### config.mk
export PLATFORM = ihp-sg13g2
export DESIGN_NAME = popcount24_tneuron_acc
export DESIGN_NICKNAME = d
export VERILOG_FILES = /design/src/rtl/popcount24_tneuron_acc.sv
export SDC_FILE = /design/constraint.sdc
export NUM_CORES = 1
export LEC_CHECK = 0
export ABC_AREA = 1
export BUFFER_PORTS_ARGS = -buffer_cell sg13g2_buf_2
export CORE_MARGIN = 17
export CORE_UTILIZATION = 51
export DETAILED_ROUTE_END_ITERATION = 10
export PLACE_DENSITY = 0.84
export SYNTH_ARGS = -nofsm -noshare
export SYNTH_HDL_FRONTEND = slang
export SYNTH_SLANG_ARGS = --single-unit
### constraint.sdc
create_clock -name clk -period 2 [get_ports clk]
set_input_delay 0.4 -clock clk [delete_from_list [all_inputs] [get_ports clk]]
set_output_delay 0.4 -clock clk [all_outputs]
set_load 0.01 [all_outputs]
### src/rtl/popcount24_tneuron_acc.sv
// Ternary neuron accumulator: sums (pc_pos - pc_neg) over NCHUNK popcount chunks
// with per-step saturation, then holds a thresholded +1/0/-1 activation until taken.
module popcount24_tneuron_acc #(
    parameter int NCHUNK  = 4,
    parameter int ACC_W   = 8,
    parameter int THR_POS = 10,
    parameter int THR_NEG = -10
) (
    input  logic                    clk,
    input  logic                    rst_n,
    input  logic                    clr,
    input  logic                    in_valid,
    output logic                    in_ready,
    input  logic [4:0]              pc_pos,
    input  logic [4:0]              pc_neg,
    output logic                    out_valid,
    input  logic                    out_ready,
    output logic [1:0]              out_act,
    output logic signed [ACC_W-1:0] out_sum
);

    typedef enum logic {
        ST_ACC,
        ST_HOLD
    } state_t;

    localparam int CNT_W = (NCHUNK > 1) ? $clog2(NCHUNK) : 1;
    localparam logic [CNT_W-1:0] CNT_LAST = CNT_W'(NCHUNK - 1);

    // Saturation bounds expressed at the widened (ACC_W+2) working width.
    localparam logic signed [ACC_W+1:0] WIDE_MAX = {3'b000, {(ACC_W-1){1'b1}}};
    localparam logic signed [ACC_W+1:0] WIDE_MIN = {3'b111, {(ACC_W-1){1'b0}}};

    localparam logic signed [ACC_W-1:0] THR_P = ACC_W'(THR_POS);
    localparam logic signed [ACC_W-1:0] THR_N = ACC_W'(THR_NEG);

    localparam logic [1:0] ACT_POS  = 2'b01;
    localparam logic [1:0] ACT_NEG  = 2'b11;
    localparam logic [1:0] ACT_ZERO = 2'b00;

    state_t                  state;
    state_t                  state_next;
    logic signed [ACC_W-1:0] acc;
    logic signed [ACC_W-1:0] acc_sat;
    logic signed [ACC_W+1:0] wide;
    logic [CNT_W-1:0]        cnt;
    logic [1:0]              act_next;
    logic                    take;
    logic                    last;

    // Handshake flags are pure state decodes, so no input reaches them combinationally.
    assign in_ready  = (state == ST_ACC);
    assign out_valid = (state == ST_HOLD);
    assign take      = in_valid & in_ready;
    assign last      = (cnt == CNT_LAST);

    always_comb begin
        // NOTE: every always_comb output gets a default first so no path infers a latch.
        acc_sat  = acc;
        act_next = ACT_ZERO;
        wide = {{2{acc[ACC_W-1]}}, acc}
             + {{(ACC_W-3){1'b0}}, pc_pos}
             - {{(ACC_W-3){1'b0}}, pc_neg};
        if (wide > WIDE_MAX) begin
            acc_sat = WIDE_MAX[ACC_W-1:0];
        end else if (wide < WIDE_MIN) begin
            acc_sat = WIDE_MIN[ACC_W-1:0];
        end else begin
            acc_sat = wide[ACC_W-1:0];
        end
        if (acc_sat >= THR_P) begin
            act_next = ACT_POS;
        end else if (acc_sat <= THR_N) begin
            act_next = ACT_NEG;
        end
    end

    always_comb begin
        state_next = state;
        case (state)
            ST_ACC:  if (take && last) state_next = ST_HOLD;
            ST_HOLD: if (out_ready)    state_next = ST_ACC;
            default:                   state_next = ST_ACC;
        endcase
        if (clr) begin
            state_next = ST_ACC;
        end
    end

    always_ff @(posedge clk or negedge rst_n) begin
        // NOTE: sequential state uses non-blocking assignments so every register
        // samples the pre-edge values regardless of statement order.
        if (!rst_n) begin
            state <= ST_ACC;
        end else begin
            state <= state_next;
        end
    end

    // clr outranks a same-cycle chunk, and the held result is zeroed on leaving HOLD.
    always_ff @(posedge clk or negedge rst_n) begin
        if (!rst_n) begin
            acc     <= '0;
            cnt     <= '0;
            out_sum <= '0;
            out_act <= ACT_ZERO;
        end else if (clr) begin
            acc     <= '0;
            cnt     <= '0;
            out_sum <= '0;
            out_act <= ACT_ZERO;
        end else if (take) begin
            if (last) begin
                acc     <= '0;
                cnt     <= '0;
                out_sum <= acc_sat;
                out_act <= act_next;
            end else begin
                acc <= acc_sat;
                cnt <= cnt + 1'b1;
            end
        end else if (out_valid && out_ready) begin
            out_sum <= '0;
            out_act <= ACT_ZERO;
        end
    end

endmodule
==> reports/metrics.yaml <==
status: "finished clean"
fin_worst_skew_ps: 3.629
startpoint_type: "input pin"
power.switching_w: 0.0008164
synth.most_common_cell: "nand2_1"
grt_max_degree: 9
synth_comb_area_leader: "simple AND/OR/NAND/NOR gates"
synth_ff_type: "dfrbpq_1"
drv_cap: 0
relSlewSlack_pct: 90.62
wl_metal2_mm: 2.633
synth_top_area_cell: "dfrbpq_1"
required_ps: 2070
die_width_um: 104.1
grt_pass1_wl_mm: 7.099
crit_chain: "buf_16, xnor2_1, nand2_2, o21ai_1, xor2_1, o21ai_1, nand2_1, nand2_2, nand2_2, nand2_2, nand4_1, nand2_2, inv_1, nand2_2, buf_1, nand2_2, nand2_2, nand2_2, nor2_2, nand2_2, nand2_2, nand3_1"
cts_made_buffers: 5
pwr-share-seq_pct: 38.5
drt_first_pass_iters: 4
synth_area_mm2: 0.002509
cell_internal_pwr_w: 0.001375
rows: 18
postRouteAntennaNets: 0
ys_top_cells_by_area: "dfrbpq_1 41%, nand2_1 14%, o21ai_1 7.2%"
clk_latency_ps: 190
power.leakage_nw: 116.8
r2r-end: "out_act[0]$_DFFE_PN0P_"
wire_per_inst_um: 19.00
hp-start: "out_sum[5]$_DFFE_PN0P_"
powerDensity_mw_per_mm2: 685.7
cts_root_buffer: "buf_4"
grt_overflow: 0
irDropWorstVdd_mv: 10.23
drive_above_1_share_pct: 23.62
clockBufferDepth: 2
syn_to_final_growth_pct: 27.33
hold_depth: 2
critPathArrivalTime_ps: 2010
ys_seq_elements: 21
crit_path_max_incr_delay_ps: 130
worst-path-buf-inv: 3
muxShareOfSynthArea_pct: 0.7231
cpMaxStageDelayCell: "o21ai_1"
synthTopCellsByCount: "47 x nand2_1, 30 x inv_1, 21 x dfrbpq_1, 20 x o21ai_1"
groute.usage.overall_pct: 5.859
final_cell_area_mm2: 0.003195
die_height_um: 104.1
sw_frac_of_total_pct: 37.26
finish.net_count: 268
first_global_vias: 1301
utilization_pct: 67.47
syn_inst: 189
via_per_inst: 5.394
setup_viol_count_final: 0
yosysSeqAreaShare_pct: 41.00
worstRegToRegCells: 20
hold_viol: 0
start_util_pct: 52.99
tightest_slew_ps: 235.2
hpwl_mm: 3.440
synth-compound-area-share_pct: 12.00
p_total_w: 0.002191
hold_path_class: "flip-flop to flip-flop"
pwr-share-comb_pct: 52.5
fin_crit_sh_pct: 96.69
period_needed_ps: 1934
tap_cells: 0
synth_top_area_share_pct: 41.00
wl_mm: 4.825
routed-wl-metal4_um: 275
die_area_mm2: 0.01085
r2r_slack_ps: 190
avgSynthCellArea_um2: 13.28
fmax_mhz: 517.1
antenna_cells: 0
synth_xor_area_share_pct: 12.15
setup-tns-final_ps: 0
cp_top_family: "simple AND/OR/NAND/NOR gates"
synth_nets: 204
crit_top_cell: "nand2_2"
h-tree-depth: 2
port_buffers: 26
vias: 1370
coreArea_mm2: 0.004736
initialDrtViolationCount: 65
synthDistinctLibCells: 19
antenna_found_initial: 0
cts_tree: "done"
ys_warn_count: 1
drv_fanout: 0
dpl-instance-area_mm2: 0.002869
synthSimpleGateAreaFrac_pct: 27.04
whs_ps: 295.8
end_kind: "flip-flop"
clk_pin_slew_ps: 50
rsz0062_at_grt: "true"
maxSlewViolCount: 0
timing.rr.start: "acc[0]$_DFFE_PN0P_"
hold-path-endpoint: "out_sum[5]$_DFFE_PN0P_"
pwr-share-clk_pct: 8.9
clock_sinks: 21
cts_hold_buf: 0
place.gp.congestion: 0.5181
ios: 27
worstPathMaxFanout: 8
dr_wl_metal3_mm: 1.902
path_class: "input pin to flip-flop"
drc_errors: 0
[power by group through the flow]
stage	sequential, W	combinational [W]	clock [W]
after floorplan	0.000858	0.000649	0
after global placement	0.000846	0.000953	0
after detailed placement	0.000852	0.000960	0
after CTS	0.000844	0.000977	0.000198
after global routing	0.000858	0.00127	0.000216
final	0.000844	0.00115	0.000196
[metrics by stage]
stage | worst slack [ps] | instances
after floorplan | 105.9 | 189
after global placement | -35.01 | 232
after detailed placement | -57.52 | 232
after CTS | 122.8 | 240
after global routing | -105.4 | 254
final | 66.26 | 254
[final cells by class]
cell class / instances / area, µm²
Clock inverter: 3 / 16.33
Inverter: 30 / 163.3
Multi-Input combinational cell: 137 / 1357
Fill cell: 242 / 1540
Timing Repair Buffer: 58 / 557.0
Clock buffer: 5 / 72.58
Sequential cell: 21 / 1029
[logic make-up (layout without fill, tap and decap cells)]
logic type             Yosys count  after routing
flip-flops                      21             21
XOR/XNOR                        21             21
multiplexers                     1              1
AO/OA/AOI/OAI                   32             32
AND/OR/NAND/NOR                 83             83
buffers and inverters           31             96
[registers in the layout (all words and copies together), names as in the netlist]
name,count
acc,8
out_sum,8
cnt,2
out_act,2
out_valid,1
[repair_timing]
action	4_1_cts	5_1_grt
resized for setup	0	20
setup buffers	0	15
endpoints found under the setup margin	0	8
[routing by layer]
layer	part of all wire, %	global-route usage [%]	vias to the layer above
Metal5	0.25	0	-
Metal2	55	15.66	593
Metal3	39	8.693	41
Metal1	-	-	734
Metal4	5.7	0	2
[cell usage in the layout (no fill, tap or decap), types with 2 or more instances in the layout]
| cell | synthesis | final |
|---|---|---|
| a21o_1 | 3 | 3 |
| a21oi_1 | 9 | 7 |
| a21oi_2 | 0 | 2 |
| buf_1 | 0 | 30 |
| buf_2 | 0 | 23 |
| buf_4 | 1 | 6 |
| buf_8 | 0 | 3 |
| dfrbpq_1 | 21 | 21 |
| inv_1 | 30 | 33 |
| nand2_1 | 47 | 37 |
| nand2_2 | 12 | 22 |
| nand2b_1 | 2 | 2 |
| nand3_1 | 6 | 6 |
| nand4_1 | 2 | 2 |
| nor2_1 | 9 | 8 |
| nor2_2 | 1 | 2 |
| o21ai_1 | 20 | 20 |
| xnor2_1 | 12 | 12 |
| xor2_1 | 9 | 9 |
[how the worst max path moves through the flow]
| stage | cells past startpoint | startpoint | slack [ps] | end |
|---|---|---|---|---|
| floorplan | 20 | pc_neg[2] | 110 | out_act[0]$_DFFE_PN0P_ |
| global placement | 19 | pc_neg[2] | -40 | out_act[0]$_DFFE_PN0P_ |
| detailed placement | 21 | pc_neg[1] | -60 | out_act[1]$_DFFE_PN0P_ |
| CTS | 20 | pc_neg[2] | 120 | out_act[1]$_DFFE_PN0P_ |
| global route | 22 | pc_pos[1] | -110 | out_act[0]$_DFFE_PN0P_ |
| finish | 22 | pc_pos[1] | 70 | out_act[0]$_DFFE_PN0P_ |
[worst register-to-register path, stage delays in order (launching register included)]
cell and delay, ps:
dfrbpq_1 190, xnor2_1 140, nor2b_2 110, a21oi_2 90, o21ai_1 130, nand2_1 90, nand2_2 50, nand2_2 50
nand2_2 40, nand4_1 120, nand2_2 80, inv_1 50, nand2_2 70, buf_1 100, nand2_2 50, nand2_2 50
nand2_2 60, nor2_2 50, nand2_2 50, nand2_2 40, nand3_1 70
Power figures use the tool's default switching activity.
